**src/rtl/ps2_scancode_decoder_if.sv**
```systemverilog
// Bundles the scan-code input strobe, the key-event output stream and
// the live status signals of the PS/2 scan-code decoder.
//
// Handshake: scan_ready is a one-cycle strobe. Each high cycle delivers one
// byte on scan_code, and there is no back-pressure on that side. On the event
// side, key_valid=1 presents the head event. The event transfers on any
// rising clk edge where key_valid && key_ready. While key_valid=1 and
// key_ready=0, every head field holds steady. key_ready while key_valid=0
// has no effect.
interface ps2_scancode_decoder_if #(
    parameter int DEPTH = 4,
    parameter int CW    = $clog2(DEPTH) + 1
);
    logic [7:0]    scan_code;
    logic          scan_ready;
    logic          key_ready;
    logic          clr_overflow;
    logic          key_valid;
    logic [7:0]    key_code;
    logic          key_ext;
    logic          key_release;
    logic [7:0]    key_ascii;
    logic          key_ascii_valid;
    logic          shift_held;
    logic          overflow;
    logic [CW-1:0] fifo_count;
    logic [1:0]    fsm_state;   // prefix FSM state, exposed for observation

    modport master (
        output scan_code, scan_ready, key_ready, clr_overflow,
        input  key_valid, key_code, key_ext, key_release, key_ascii,
               key_ascii_valid, shift_held, overflow, fifo_count, fsm_state
    );

    modport slave (
        input  scan_code, scan_ready, key_ready, clr_overflow,
        output key_valid, key_code, key_ext, key_release, key_ascii,
               key_ascii_valid, shift_held, overflow, fifo_count, fsm_state
    );
endinterface

```
**src/rtl/ps2_scancode_decoder.sv**
```systemverilog
// PS/2 Set-2 scan-code decoder: strips E0/F0 prefixes, tracks shift state,
// maps a subset of keys to ASCII and queues key events in a show-ahead FIFO.
module ps2_scancode_decoder #(
    parameter  int DEPTH = 4,
    localparam int CW    = $clog2(DEPTH) + 1
) (
    input logic                   clk,
    input logic                   reset,
    ps2_scancode_decoder_if.slave bus
);
    localparam int AW = $clog2(DEPTH);

    localparam logic [1:0] IDLE     = 2'd0;
    localparam logic [1:0] GOT_E0   = 2'd1;
    localparam logic [1:0] GOT_F0   = 2'd2;
    localparam logic [1:0] GOT_E0F0 = 2'd3;

    // FIFO entry layout: {code[7:0], ext, release, ascii[7:0], ascii_valid}
    localparam int EW = 19;

    logic [1:0]    state, state_next;
    logic          is_ctrl;
    logic          ev_fire, ev_ext, ev_rel;
    logic [7:0]    asc;
    logic          asc_v;
    logic          lshift, rshift;
    logic [EW-1:0] mem [DEPTH];
    logic [AW-1:0] wr_ptr, rd_ptr;
    logic [CW-1:0] count;
    logic          full, empty, push, pop, drop;

    // Bytes that abort any prefix sequence and are never reported as keys.
    always_comb begin
        is_ctrl = 1'b0;
        case (bus.scan_code)
            8'h00, 8'hAA, 8'hE1, 8'hEE, 8'hFA,
            8'hFC, 8'hFD, 8'hFE, 8'hFF: is_ctrl = 1'b1;
            default:                    is_ctrl = 1'b0;
        endcase
    end

    // Prefix FSM: decides whether this byte advances a prefix or completes an event.
    always_comb begin
        state_next = state;
        ev_fire    = 1'b0;
        ev_ext     = (state == GOT_E0) || (state == GOT_E0F0);
        ev_rel     = (state == GOT_F0) || (state == GOT_E0F0);
        if (bus.scan_ready) begin
            if (is_ctrl) begin
                state_next = IDLE;
            end else if (bus.scan_code == 8'hE0 && (state == IDLE || state == GOT_E0)) begin
                state_next = GOT_E0;
            end else if (bus.scan_code == 8'hF0 && state == IDLE) begin
                state_next = GOT_F0;
            end else if (bus.scan_code == 8'hF0 && state == GOT_E0) begin
                state_next = GOT_E0F0;
            end else begin
                state_next = IDLE;
                ev_fire    = 1'b1;
            end
        end
    end

    // ASCII translation for make events, using shift state before this event.
    always_comb begin
        asc   = 8'h00;
        asc_v = 1'b0;
        if (!ev_rel && !ev_ext) begin
            asc_v = 1'b1;
            case (bus.scan_code)
                8'h1C: asc = 8'h61;  8'h32: asc = 8'h62;  8'h21: asc = 8'h63;
                8'h23: asc = 8'h64;  8'h24: asc = 8'h65;  8'h2B: asc = 8'h66;
                8'h34: asc = 8'h67;  8'h33: asc = 8'h68;  8'h43: asc = 8'h69;
                8'h3B: asc = 8'h6A;  8'h42: asc = 8'h6B;  8'h4B: asc = 8'h6C;
                8'h3A: asc = 8'h6D;  8'h31: asc = 8'h6E;  8'h44: asc = 8'h6F;
                8'h4D: asc = 8'h70;  8'h15: asc = 8'h71;  8'h2D: asc = 8'h72;
                8'h1B: asc = 8'h73;  8'h2C: asc = 8'h74;  8'h3C: asc = 8'h75;
                8'h2A: asc = 8'h76;  8'h1D: asc = 8'h77;  8'h22: asc = 8'h78;
                8'h35: asc = 8'h79;  8'h1A: asc = 8'h7A;
                8'h45: asc = 8'h30;  8'h16: asc = 8'h31;  8'h1E: asc = 8'h32;
                8'h26: asc = 8'h33;  8'h25: asc = 8'h34;  8'h2E: asc = 8'h35;
                8'h36: asc = 8'h36;  8'h3D: asc = 8'h37;  8'h3E: asc = 8'h38;
                8'h46: asc = 8'h39;
                8'h29: asc = 8'h20;  8'h5A: asc = 8'h0D;  8'h66: asc = 8'h08;
                8'h76: asc = 8'h1B;
                default: asc_v = 1'b0;
            endcase
            // Lowercase letters occupy 0x61-0x7A; shift moves them down by 0x20.
            if (asc_v && asc >= 8'h61 && (lshift || rshift))
                asc = asc - 8'h20;
        end else if (!ev_rel && ev_ext && bus.scan_code == 8'h5A) begin
            asc   = 8'h0D;
            asc_v = 1'b1;
        end
    end

    assign full  = (count == CW'(DEPTH));
    assign empty = (count == '0);
    assign pop   = !empty && bus.key_ready;
    assign push  = ev_fire && (!full || pop);
    assign drop  = ev_fire && full && !pop;

    // Prefix state register.
    always_ff @(posedge clk) begin
        if (reset) state <= IDLE;
        else       state <= state_next;
    end

    // Shift tracking from non-extended left (12) and right (59) shift events.
    always_ff @(posedge clk) begin
        if (reset) begin
            lshift <= 1'b0;
            rshift <= 1'b0;
        end else if (ev_fire && !ev_ext) begin
            if (bus.scan_code == 8'h12) lshift <= !ev_rel;
            if (bus.scan_code == 8'h59) rshift <= !ev_rel;
        end
    end

    // Event storage; entries need no reset since the head is gated by key_valid.
    always_ff @(posedge clk) begin
        if (push) mem[wr_ptr] <= {bus.scan_code, ev_ext, ev_rel, asc, asc_v};
    end

    // FIFO pointers, occupancy and sticky overflow.
    always_ff @(posedge clk) begin
        if (reset) begin
            wr_ptr       <= '0;
            rd_ptr       <= '0;
            count        <= '0;
            bus.overflow <= 1'b0;
        end else begin
            if (push) wr_ptr <= wr_ptr + AW'(1);
            if (pop)  rd_ptr <= rd_ptr + AW'(1);
            count <= count + CW'(push) - CW'(pop);
            if (drop)                  bus.overflow <= 1'b1;
            else if (bus.clr_overflow) bus.overflow <= 1'b0;
        end
    end

    // Head presentation; all head fields read zero while the FIFO is empty.
    always_comb begin
        {bus.key_code, bus.key_ext, bus.key_release, bus.key_ascii, bus.key_ascii_valid} =
            empty ? '0 : mem[rd_ptr];
    end

    assign bus.key_valid  = !empty;
    assign bus.shift_held = lshift || rshift;
    assign bus.fifo_count = count;
    assign bus.fsm_state  = state;
endmodule

```
**src/flat_wrapper.sv**
```systemverilog
// flat-port wrapper written by rule: the top's interface ports become plain ports
module ps2_scancode_decoder_flat 
#(
    parameter  int DEPTH = 4,
    localparam int CW    = $clog2(DEPTH) + 1
)
  (clk, reset, bus_scan_code, bus_scan_ready, bus_key_ready, bus_clr_overflow, bus_key_valid, bus_key_code, bus_key_ext, bus_key_release, bus_key_ascii, bus_key_ascii_valid, bus_shift_held, bus_overflow, bus_fifo_count, bus_fsm_state);
  ps2_scancode_decoder_if #(.DEPTH(DEPTH)) bus_i ();
  input logic clk;
  input logic reset;
  input wire logic [$bits(bus_i.scan_code)-1:0] bus_scan_code;
  input wire logic [$bits(bus_i.scan_ready)-1:0] bus_scan_ready;
  input wire logic [$bits(bus_i.key_ready)-1:0] bus_key_ready;
  input wire logic [$bits(bus_i.clr_overflow)-1:0] bus_clr_overflow;
  output wire logic [$bits(bus_i.key_valid)-1:0] bus_key_valid;
  output wire logic [$bits(bus_i.key_code)-1:0] bus_key_code;
  output wire logic [$bits(bus_i.key_ext)-1:0] bus_key_ext;
  output wire logic [$bits(bus_i.key_release)-1:0] bus_key_release;
  output wire logic [$bits(bus_i.key_ascii)-1:0] bus_key_ascii;
  output wire logic [$bits(bus_i.key_ascii_valid)-1:0] bus_key_ascii_valid;
  output wire logic [$bits(bus_i.shift_held)-1:0] bus_shift_held;
  output wire logic [$bits(bus_i.overflow)-1:0] bus_overflow;
  output wire logic [$bits(bus_i.fifo_count)-1:0] bus_fifo_count;
  output wire logic [$bits(bus_i.fsm_state)-1:0] bus_fsm_state;
  assign bus_i.scan_code = bus_scan_code;
  assign bus_i.scan_ready = bus_scan_ready;
  assign bus_i.key_ready = bus_key_ready;
  assign bus_i.clr_overflow = bus_clr_overflow;
  assign bus_key_valid = bus_i.key_valid;
  assign bus_key_code = bus_i.key_code;
  assign bus_key_ext = bus_i.key_ext;
  assign bus_key_release = bus_i.key_release;
  assign bus_key_ascii = bus_i.key_ascii;
  assign bus_key_ascii_valid = bus_i.key_ascii_valid;
  assign bus_shift_held = bus_i.shift_held;
  assign bus_overflow = bus_i.overflow;
  assign bus_fifo_count = bus_i.fifo_count;
  assign bus_fsm_state = bus_i.fsm_state;
  ps2_scancode_decoder #(.DEPTH(DEPTH)) u_core (.clk(clk), .reset(reset), .bus(bus_i));
endmodule
```
**config.mk**
```make
export PLATFORM = ihp-sg13g2
export DESIGN_NAME = ps2_scancode_decoder_flat
export DESIGN_NICKNAME = d
export VERILOG_FILES = /design/src/rtl/ps2_scancode_decoder_if.sv /design/src/rtl/ps2_scancode_decoder.sv /design/src/flat_wrapper.sv
export SDC_FILE = /design/constraint.sdc
export NUM_CORES = 1
export LEC_CHECK = 0
export BUFFER_PORTS_ARGS = -buffer_cell sg13g2_buf_2
export CORE_ASPECT_RATIO = 1.5
export CORE_MARGIN = 18
export CORE_UTILIZATION = 35
export DETAILED_ROUTE_END_ITERATION = 7
export PLACE_DENSITY = 0.51
export SLEW_MARGIN = 20
export SYNTH_ARGS = -nofsm -noshare
export SYNTH_HDL_FRONTEND = slang
export SYNTH_SLANG_ARGS = --single-unit
```
**constraint.sdc**
```tcl
create_clock -name clk -period 1.91 [get_ports clk]
set_input_delay 0.191 -clock clk [delete_from_list [all_inputs] [get_ports clk]]
set_output_delay 0.191 -clock clk [all_outputs]
set_load 0.03 [all_outputs]
```
Word level (Yosys, flattened, before mapping)
Memory sizes are Yosys's and may differ from the RTL's. A register that Yosys moved wholly into a read port is not among the register bits. Cells that the tools add are included.

Flip-flop bits (word level): 12. Memory bits (writable): 76. Input port bits: 13. Output and inout bits: 27. Logic and storage cells: 127. Memories kept: 1.

Memories: u_core.mem (words 4, width 19, read ports 1, clocked after memory_dff 1, wr ports 1, RTL line ps2_scancode_decoder.sv:27) `logic [EW-1:0] mem [DEPTH];`.

Add/subtract/negate cells: 5. $lt $le $gt $ge: 1. Eq/ne operators: 56. Muxes and demuxes: 26. Reduce and logical (&&, ||, !) cells: 31.

Operators by type and width (count): $pmux 7 s40 (1); $eq 8x6->1 const B (23); $eq 8x7->1 const B (11); $eq 8x8->1 const B (10); $eq 8x5->1 const B (8); $reduce_or 40->1 (1); $mux 8 (3); $mux 19 (1); $mux 1 (14); $logic_and 1x1->1 (13); $mux 2 (6); $reduce_or 9->1 (1); $ge 8x7->1 const B (1); $logic_not 8->1 (1); $sub 8x6->8 const B (1); $logic_not 1->1 (5); $logic_or 1x1->1 (5); $add 2x1->2 const B (2); $eq 2x2->1 const B (2); $mux 4 (1); $reduce_and 2->1 (2); $add 3x1->3 (1); $eq 3x3->1 const B (1); $logic_not 3->1 (1); 4 further kinds (4).

Depth between registers and ports, before layout
Gate-level depths: netlist (run 1).

Word-level depth: 10. Depth in mapped cells: 11. Mapped depth without buffers: 7.

Least setup slack after synthesis (run 1)
Ideal clock, no wire load.

Path kind: register to output. Start: register (tool-made name). End: output port bus_key_ascii[0]. Arrival time: 1.343 ns. Required time: 1.719 ns. Path slack: 0.376 ns. Cell stages (with the launch flop): 5. Buffers on the path: 2. Path through: dfrbpq_1 > buf_1 > buf_1 > mux4_1 > nor2b_1.

RTL lines: to (decl) (RTL line flat_wrapper.sv:19) `output wire logic [$bits(bus_i.key_ascii)-1:0] bus_key_ascii;`.

Final worst setup path (run 1)
Start: input port bus_scan_code[4]. End: memory u_core.mem[3][6].

Word-level cells in the longest chain between the ends: 10. Elaborated cells on any way between the ends: 75. Those cells by class: add/sub: 1; order compare: 1; eq/ne: 50; mux: 14; reduce/logical: 9.

Ends and longest elaborated chain: from (decl) (RTL line flat_wrapper.sv:11) `input wire logic [$bits(bus_i.scan_code)-1:0] bus_scan_code;`; parallel branches: the longest is 10 deep, another holds $ge 8x7->1; to (decl) (RTL line ps2_scancode_decoder.sv:27).

Parallel ways; which one is timed is not known. The select of a mux whose other input is x is not followed.

==> qor.csv, run 1 <==
stage,metric,value,unit
outcome,status,"finished, violations left",
outcome,violated checks,fanout limit,
route,drc violations,0,
final_layout,P&R area growth vs syn,18.5,%
final_layout,fraction of layout cells with a size suffix above 1,0.108,
sta,Final period util,0.842,
clocking,Clock Tree Root,buf_8,
logic_synthesis,synth unique cells,35,
clocking,Num CTS Buffers,17,
final_layout,fill count,1615,
route,initial DRC count,246,
sta,worst slew pin tran,0.365,ns
final_layout,antenna cell count,0,
route,WL Metal3,7.49,mm
sta,setup TNS,0,ns
floorplanning,DIE AREA,0.0402,mm²
route,drt pass-1 iters,4,
floorplanning,Die Span X,170,µm
route,WL per Instance,27.7,µm
global_route,vias in the first global route,4172,
floorplanning,Starting Density,0.359,
route,final WL,18.5,mm
route,length of routed Metal4 wiring,960,µm
global_route,initial antenna violation count,0,
final_layout,Finished Layout Cells,669,
pwr,power per cell area,502,mW/mm²
clocking,Post-CTS Setup Bufs,0,
final_layout,fin area,0.0111,mm²
worst_setup_path,CP Data Arrival Time,1.78,ns
sta,Highest Clock Rate,622,MHz
sta,Slew Limit Headroom,0.855,
run,maxcap violations,0,
floorplanning,# IOs,40,
clocking,H-tree levels,4,
floorplanning,core footprint,0.0262,mm²
route,Via-to-Cell Ratio,5.95,
route,Metal2 Routed Length,10.1,mm
worst_setup_path,CP Max Fanout,8,
global_route,gr usage total,0.0649,
placed_design,placed cell areas,0.0103,mm²
placed_design,placed cells,642,
logic_synthesis,syn avg cell area,18.9,µm²
worst_setup_path,CP Class,in -> reg,
logic_synthesis,most used flip-flop cell after synthesis,dfrbpq_1,
sta,max-slew violation count,0,
route,vias,3982,
hold_path,Hold Crit Class,in -> reg,
logic_synthesis,Netlist Area Pre-Place,0.00941,mm²
clocking,post_cts resized,0,
floorplanning,Tapcells,0,
worst_setup_path,WP data required,2.08,ns
logic_synthesis,Synth top area share,0.448,
placed_design,GPL Wtd Cong,0.487,
sta,Layout Skew,0.00439,ns
clocking,Clock Sink Count,86,
global_route,largest net degree at the start of global routing,17,
logic_synthesis,Seq cells post-synth,86,
floorplanning,Std-Cell Rows,52,
pwr,Pleak,998,nW
floorplanning,die height,237,µm
clocking,Max clock buf depth,2,
sta,RSZ-0062 raised after global routing,no,
logic_synthesis,yosys warns,1,
route,"antenna viol nets, final",0,
sta,Final Hold Vio Count,0,
logic_synthesis,sequential fraction of the synthesis area,0.448,
pwr,VDD IR max,5030,µV
placed_design,port bufs,38,
final_layout,post-layout util,0.425,
worst_setup_path,Startpoint Class,input pin,
clocking,CTS tree,built,
sta,crit path time final,1.61,ns
route,DR top layer,Metal4,
logic_synthesis,commonest cells in the netlist,"86 x dfrbpq_1, 79 x mux2_1, 34 x nor2_1",
logic_synthesis,dominant cells by area after synthesis,"dfrbpq_1 45%, mux2_1 15%, mux4_1 7.3%, nor2b_1 3.2%, buf_8 2.8%",
global_route,first-pass GRT wire length,28.9,mm
clocking,clk slew on worst S/H paths,0.03,ns
sta,Final setup viols,0,
sta,Hold WS,0.0878,ns
global_route,GRT overflow,0,
final_layout,Layout Nets,674,
worst_setup_path,Setup crit end kind,flop,
placed_design,HPWL after DPL,14.7,mm
logic_synthesis,most frequent cell after synthesis,dfrbpq_1,
clocking,CTS Hold Bufs,0,
clocking,Clock Latency Late Sink,0.29,ns
sta,pins over their fanout limit,1,
logic_synthesis,Cells after Synth,499,
logic_synthesis,post-synth top area cell,dfrbpq_1,
[stage by stage]
stage	total power, mW	setup WS (ns)
3_3_place_gp	3.76	0.0533
5_1_grt	5.80	0.129
3_5_place_dp	3.77	0.0211
6_report	5.59	0.302
4_1_cts	5.64	0.292
2_1_floorplan	3.59	0.376
[power breakdown]
| group | switching, mW | internal (mW) | total, mW |
|---|---|---|---|
| Combinational | 0.313 | 0.419 | 0.732 |
| Clock | 0.585 | 1.27 | 1.85 |
| Sequential | 0.122 | 2.89 | 3.01 |
| Total | 1.02 | 4.57 | 5.59 |
[kinds of logic (layout without fill, tap and decap cells)]
kind of cell / after synthesis / count (layout) / synth area share
flops: 86 / 86 / 0.448
other cells: 2 / 87 / 0.00154
compound gates: 62 / 62 / 0.0653
mux: 97 / 97 / 0.225
buf+inv: 61 / 146 / 0.0708
simple gates: 183 / 183 / 0.177
xor+xnor: 8 / 8 / 0.0123
[worst max-delay path, cell delays in order]
cell and delay (ns):
buf_2 0.09, buf_1 0.19, nor2b_1 0.37, buf_1 0.17
a21oi_1 0.04, o21ai_1 0.11, a21o_1 0.16, nor2_1 0.05
a221oi_1 0.24, mux2_1 0.16
[final cells by class]
| class | count | area [µm²] | area share |
|---|---|---|---|
| repair buffers | 106 | 914 | 0.0820 |
| tie cells | 87 | 631 | 0.0566 |
| clock inverters | 10 | 54.4 | 0.00488 |
| multi-input cells | 350 | 4510 | 0.405 |
| clock buffers | 17 | 749 | 0.0672 |
| flip-flops and latches | 86 | 4210 | 0.378 |
| inverters | 13 | 70.8 | 0.00635 |
[sequential cells by signal (all words and copies together) (netlist names), named ones only]
register               cells
u_core.rshift              1
u_core.mem                72
u_core.rd_ptr              2
u_core.bus.fsm_state       2
u_core.bus.overflow        1
u_core.lshift              1
u_core.wr_ptr              2
u_core.bus.fifo_count      3
[final timing paths]
kind / slack [ns] / start / depth (start not counted) / to
setup / recovery: 0.30 / bus_scan_code[4] / 10 / u_core.mem[3][6]
setup reg to reg: 0.34 / u_core.bus.fsm_state[1] / 7 / u_core.mem[2][10]
hold / removal: 0.09 / reset / 2 / u_core.bus.fsm_state[1]
hold reg to reg: 0.32 / u_core.mem[3][15] / 1 / u_core.mem[3][15]
[metal layers]
metal   GRT usage  vias to the layer above
Metal4    0.00113                        0
Metal3     0.0930                      113
Metal2      0.175                     1769
Metal5          0                        -
Metal1          -                     2100
[cell usage in the layout, fill, tap and decap left out, drive strengths merged]
| cell | Yosys | final |
|---|---|---|
| buf | 48 | 123 |
| a21oi | 21 | 21 |
| dfrbpq | 86 | 86 |
| nand4 | 7 | 7 |
| nand3b | 1 | 1 |
| nand3 | 14 | 14 |
| o21ai | 24 | 24 |
| mux4 | 18 | 18 |
| nand2b | 20 | 20 |
| and3 | 1 | 1 |
| and4 | 2 | 2 |
| inv | 13 | 23 |
| mux2 | 79 | 79 |
| nor2 | 34 | 34 |
| or2 | 5 | 5 |
| a21o | 4 | 4 |
| nand2 | 20 | 20 |
| xor2 | 4 | 4 |
| or3 | 7 | 7 |
| tielo | 1 | 1 |
| nor2b | 34 | 34 |
| a22oi | 9 | 9 |
| and2 | 10 | 10 |
| nor4 | 7 | 7 |
| xnor2 | 4 | 4 |
| or4 | 3 | 3 |
| a221oi | 4 | 4 |
| tiehi | 1 | 86 |
| nor3 | 18 | 18 |
Note: power is estimated with default switching activity, not from simulation.
==> run 2: changes to the inputs <==
PLACE_DENSITY = 0.53   (was 0.51)
clock period = 1.43 ns   (was 1.91 ns; I/O delays follow)
==> qor.csv, run 2 (synthesized netlist as in run 1, its figures left out) <==
stage,metric,value,unit
outcome,status,"finished, violations left",
outcome,violated checks,fanout limit,
worst_setup_path,CP Data Arrival Time,1.54,ns
global_route,initial antenna violation count,0,
placed_design,GPL Wtd Cong,0.488,
hold_path,hold_sp,reset,
final_layout,multi-input logic area,0.00452,mm²
floorplanning,DIE AREA,0.0402,mm²
final_layout,Largest Register,u_core.mem,
final_layout,"commonest cells after routing, fill and taps aside","111 x buf_1, 86 x tiehi, 83 x dfrbpq_1",
worst_setup_path,CP max stage cell,a221oi_1,
placed_design,placed cell areas,0.0114,mm²
route,initial DRC count,246,
worst_setup_path,"Cell Chain, Critical Path",o21ai_1 > a221oi_1 > and2_1 > and2_2 > buf_1 > nand3_1 > buf_4 > buf_4 > mux2_1,
sta,Final setup viols,0,
worst_setup_path,max incr delay on CP,0.21,ns
floorplanning,die height,237,µm
sta,worst slew pin tran,0.287,ns
pwr,NetSw,1.39,mW
floorplanning,Std-Cell Rows,52,
worst_setup_path,CP top delay family,simple AND/OR/NAND/NOR gates,
sta,pins over their fanout limit,1,
pwr,VDD IR max,18300,µV
final_layout,antenna cell count,0,
clocking,Clock Tree Root,buf_8,
sta,Final Hold Vio Count,0,
pwr,sequential power share,0.527,
final_layout,P&R area growth vs syn,31.1,%
clocking,clk slew on worst S/H paths,0.03,ns
sta,Highest Clock Rate,738,MHz
placed_design,HPWL after DPL,15.8,mm
final_layout,fill count,1552,
worst_setup_path,Setup crit end kind,flop,
clocking,Clock Latency Late Sink,0.30,ns
route,length of routed Metal4 wiring,594,µm
final_layout,fin area,0.0123,mm²
worst_setup_path,worst r2r src,u_core.bus.fsm_state[1],
hold_path,cell count of the worst hold path,2,
global_route,GRT overflow,0,
global_route,largest net degree at the start of global routing,17,
final_layout,storage element area,0.00422,mm²
final_layout,max reg flops,72,
pwr,clock power share,0.325,
final_layout,Layout Nets,772,
route,vias,4315,
sta,Slew Limit Headroom,0.885,
pwr,internal power,6.22,mW
worst_setup_path,Crit path top cell by count,buf_4,
pwr,Sw Ratio,0.183,
sta,Hold WS,0.0358,ns
floorplanning,core footprint,0.0262,mm²
clocking,Clock Sink Count,86,
worst_setup_path,WP data required,1.61,ns
sta,Layout Skew,0.0117,ns
floorplanning,Tapcells,0,
route,drt pass-1 iters,4,
final_layout,fraction of layout cells with a size suffix above 1,0.151,
worst_setup_path,CP Max Fanout,5,
route,WL Metal3,7.72,mm
floorplanning,# IOs,40,
pwr,power per cell area,617,mW/mm²
floorplanning,Die Span X,170,µm
global_route,first-pass GRT wire length,30.8,mm
clocking,Max clock buf depth,2,
route,final WL,19.6,mm
hold_path,Worst Hold Path EP,u_core.bus.fsm_state[0],
global_route,gr usage total,0.0687,
route,Via-to-Cell Ratio,5.63,
worst_setup_path,CP Class,reg -> reg,
sta,max-slew violation count,0,
hold_path,Hold Crit Class,in -> reg,
sta,Final period util,0.947,
clocking,H-tree levels,4,
route,"antenna viol nets, final",0,
floorplanning,Starting Density,0.359,
pwr,combinational share of power,0.148,
clocking,Num CTS Buffers,17,
worst_setup_path,Reg2Reg Depth,9,
run,maxcap violations,0,
worst_setup_path,CP Buf/Inv Count,3,
route,drc violations,0,
clocking,CTS tree,built,
worst_setup_path,terminus of the critical flop-to-flop path,u_core.mem[1][2],
placed_design,port bufs,38,
global_route,vias in the first global route,4609,
final_layout,"leading cell type in the layout, fill and taps excluded",buf_1,
sta,RSZ-0062 raised after global routing,yes,
route,WL per Instance,25.6,µm
worst_setup_path,Startpoint Class,flop,
route,Metal2 Routed Length,11.3,mm
pwr,Pleak,944,nW
worst_setup_path,r2r setup slk,0.08,ns
sta,crit path time final,1.35,ns
[run 2: changes by cell type in the layout (fill, tap and decap cells not counted)]
cell,previous run,this run
and2_1,10,9
buf_8,3,14
and2_2,0,1
dfrbpq_2,0,3
dlygate4sd3_1,0,1
dfrbpq_1,86,83
buf_16,16,21
buf_2,46,62
buf_1,54,111
buf_4,4,12
[run 2: power by group through the flow]
stage	Combinational [mW]	Clock [mW]	Sequential [mW]
after detailed placement	1.10	0	4.05
after global routing	1.22	2.63	4.05
final	1.13	2.47	4.01
after floorplan	0.820	0	3.98
after CTS	1.11	2.53	4.02
after global placement	1.09	0	4.03
[run 2: layout make-up]
class	count	area share
multi-input cells	350	0.366
clock buffers	17	0.0608
clock inverters	10	0.00441
repair buffers	204	0.170
flip-flops and latches	86	0.342
tie cells	87	0.0512
inverters	13	0.00574
[run 2: what timing repair did]
action / in CTS / in global routing
pin swaps: 1 / 4
hold endpoints to repair: 0 / 1
hold buffers: 0 / 1
setup endpoints to repair: 23 / 87
resized for setup: 5 / 15
setup buffers: 0 / 5
[run 2: per-layer routing]
layer	part of all wire	global-route usage
Metal4	0.030	0
Metal5	0.00081	0
Metal3	0.39	0.0962
Metal2	0.58	0.189
[run 2: how the worst max path moves through the flow]
stage / start / to / slack, ns / depth (start not counted)
global route: u_core.bus.fsm_state[1] / u_core.mem[1][13] / -0.05 / 9
finish: u_core.bus.fsm_state[1] / u_core.mem[1][2] / 0.08 / 9
floorplan: bus_scan_code[6] / u_core.mem[1][6] / -0.004 / 11
CTS: u_core.bus.fsm_state[1] / u_core.mem[1][17] / 0.001 / 9
global placement: bus_scan_code[4] / u_core.mem[1][1] / -0.19 / 10
detailed placement: bus_scan_code[4] / u_core.mem[1][13] / -0.19 / 11
[run 2: stage by stage]
step                      setup TNS [ns]   util  instances  setup slack [ns]  power [mW]
after floorplan                  -0.0292      -        584          -0.00353        4.80
after global placement             -8.85  0.434        734            -0.186        5.12
after detailed placement          -10.81  0.434        734            -0.186        5.15
after CTS                              0  0.465        761           0.00129        7.67
after global routing               -1.30  0.470        767           -0.0522        7.90
final                                  0  0.470        767            0.0755        7.61
==> run 3: changes to the inputs <==
PLACE_DENSITY = 0.55   (was 0.53)
SETUP_SLACK_MARGIN = 0.4   (was default)
==> qor.csv, run 3 (synthesized netlist as in run 1, its figures left out) <==
stage,metric,value,unit
worst_setup_path,r2r setup slk,0.07,ns
placed_design,GPL Wtd Cong,0.481,
route,initial DRC count,272,
outcome,status,"finished, violations left",
route,"antenna viol nets, final",0,
final_layout,"commonest cells after routing, fill and taps aside","92 x buf_1, 86 x tiehi, 80 x dfrbpq_1",
floorplanning,DIE AREA,0.0402,mm²
clocking,CTS Hold Bufs,0,
route,drt pass-1 iters,5,
global_route,initial antenna violation count,0,
worst_setup_path,max incr delay on CP,0.21,ns
placed_design,port bufs,38,
placed_design,placed cell areas,0.0112,mm²
route,WL per Instance,26.3,µm
clocking,CTS tree,built,
hold_path,Worst Hold Path EP,u_core.bus.fsm_state[0],
hold_path,cell count of the worst hold path,2,
placed_design,placed cells,720,
worst_setup_path,CP Max Fanout,8,
worst_setup_path,worst r2r src,u_core.bus.fsm_state[1],
sta,Final period util,0.948,
final_layout,fill count,1492,
global_route,vias in the first global route,4499,
sta,RSZ-0062 raised after global routing,yes,
worst_setup_path,WP data required,1.60,ns
global_route,gr usage total,0.0680,
worst_setup_path,CP top delay family,simple AND/OR/NAND/NOR gates,
global_route,GRT overflow,0,
final_layout,"leading cell type in the layout, fill and taps excluded",buf_1,
final_layout,Largest Register,u_core.mem,
final_layout,multi-input logic area,0.00467,mm²
final_layout,P&R area growth vs syn,40.0,%
floorplanning,Die Span X,170,µm
final_layout,storage element area,0.00422,mm²
route,final WL,20.0,mm
route,drc violations,0,
sta,Final Hold Vio Count,0,
global_route,first-pass GRT wire length,30.6,mm
placed_design,HPWL after DPL,15.7,mm
worst_setup_path,"Cell Chain, Critical Path",o21ai_1 > a221oi_1 > and2_1 > and2_2 > nand3_1 > buf_4 > buf_16 > mux2_1,
final_layout,fraction of layout cells with a size suffix above 1,0.219,
worst_setup_path,terminus of the critical flop-to-flop path,u_core.mem[3][3],
worst_setup_path,CP max stage cell,a221oi_1,
route,length of routed Metal4 wiring,1.05,mm
worst_setup_path,CP Class,reg -> reg,
final_layout,post-layout util,0.502,
route,WL Metal3,7.54,mm
outcome,violated checks,fanout limit,
clocking,Clock Sink Count,86,
floorplanning,core footprint,0.0262,mm²
pwr,VDD IR max,4820,µV
sta,Final setup viols,0,
floorplanning,# IOs,40,
sta,Slew Limit Headroom,0.915,
pwr,Pleak,922,nW
clocking,Num CTS Buffers,17,
worst_setup_path,Reg2Reg Depth,8,
hold_path,hold_sp,bus_scan_ready,
sta,Highest Clock Rate,737,MHz
route,Via-to-Cell Ratio,5.78,
sta,Hold WS,0.0333,ns
global_route,largest net degree at the start of global routing,17,
floorplanning,Std-Cell Rows,52,
floorplanning,Tapcells,0,
worst_setup_path,CP Buf/Inv Count,2,
hold_path,Hold Crit Class,in -> reg,
sta,max-slew violation count,0,
worst_setup_path,WP depth,8,
final_layout,Finished Layout Cells,761,
sta,crit path time final,1.36,ns
placed_design,Place WS,-0.256,ns
sta,Layout Skew,0.0137,ns
final_layout,antenna cell count,0,
clocking,Max clock buf depth,2,
clocking,Clock Latency Late Sink,0.30,ns
run,maxcap violations,0,
sta,setup ws final,0.0738,ns
worst_setup_path,Startpoint Class,flop,
final_layout,Layout Nets,766,
clocking,clk slew on worst S/H paths,0.03,ns
worst_setup_path,CP Data Arrival Time,1.53,ns
final_layout,max reg flops,72,
floorplanning,die height,237,µm
sta,worst slew pin tran,0.214,ns
pwr,power per cell area,601,mW/mm²
sta,pins over their fanout limit,1,
worst_setup_path,Setup crit end kind,flop,
route,Metal2 Routed Length,11.4,mm
final_layout,fin area,0.0132,mm²
route,vias,4395,
floorplanning,Starting Density,0.359,
clocking,Clock Tree Root,buf_8,
clocking,H-tree levels,4,
[run 3: changes by cell type in the layout (fill, tap and decap cells not counted), sizes merged]
cell / previous run / this run
buf: 220 / 215
dlygate4sd3: 1 / 0
[run 3: layout make-up]
type | instances | share of cell area
clock buffer | 17 | 0.0569
tie | 87 | 0.0479
clock inverter | 10 | 0.00413
timing repair buffer | 198 | 0.210
multi-input combinational | 350 | 0.354
inverter | 13 | 0.00634
sequential | 86 | 0.321
[run 3: metrics by stage]
stage	setup TNS [ns]	power (mW)
after global placement	-8.65	5.13
after detailed placement	-9.96	5.16
after global routing	-0.344	8.17
after CTS	0	7.83
final	0	7.91
after floorplan	-0.0337	4.85
[run 3: where the power goes]
group	internal (mW)	switching, mW
clock	1.69	0.777
sequential	3.86	0.160
combinational	0.907	0.513
[run 3: timing repair]
item | in CTS | in global routing
setup buffers | 9 | 5
hold endpoints to repair | 0 | 0
gates cloned | 0 | 0
pin swaps | 8 | 9
endpoints found under the setup margin | 101 | 104
gates resized for setup | 88 | 52
[run 3: how the worst max path moves through the flow]
| stage | startpoint | endpoint | slack (ns) |
|---|---|---|---|
| floorplan | bus_scan_code[6] | u_core.mem[1][6] | -0.003 |
| global placement | bus_scan_code[5] | u_core.mem[2][1] | -0.27 |
| detailed placement | bus_scan_code[5] | u_core.mem[3][1] | -0.26 |
| CTS | u_core.bus.fsm_state[1] | u_core.mem[1][14] | 0.13 |
| global route | u_core.bus.fsm_state[1] | u_core.mem[3][0] | -0.04 |
| finish | u_core.bus.fsm_state[1] | u_core.mem[3][3] | 0.07 |
[run 3: worst reg2reg max path, stage delays in order (launching register included)]
cell and delay, ns:
dfrbpq_2 0.19, o21ai_1 0.06, a221oi_1 0.21, and2_1 0.14, and2_2 0.13, nand3_1 0.14
buf_4 0.14, buf_16 0.09, mux2_1 0.13
[run 3: per-layer routing]
metal | part of all wire | global-route usage
Metal2 | 0.57 | 0.188
Metal3 | 0.38 | 0.0913
Metal4 | 0.053 | 0.00431
Metal5 | 0 | 0
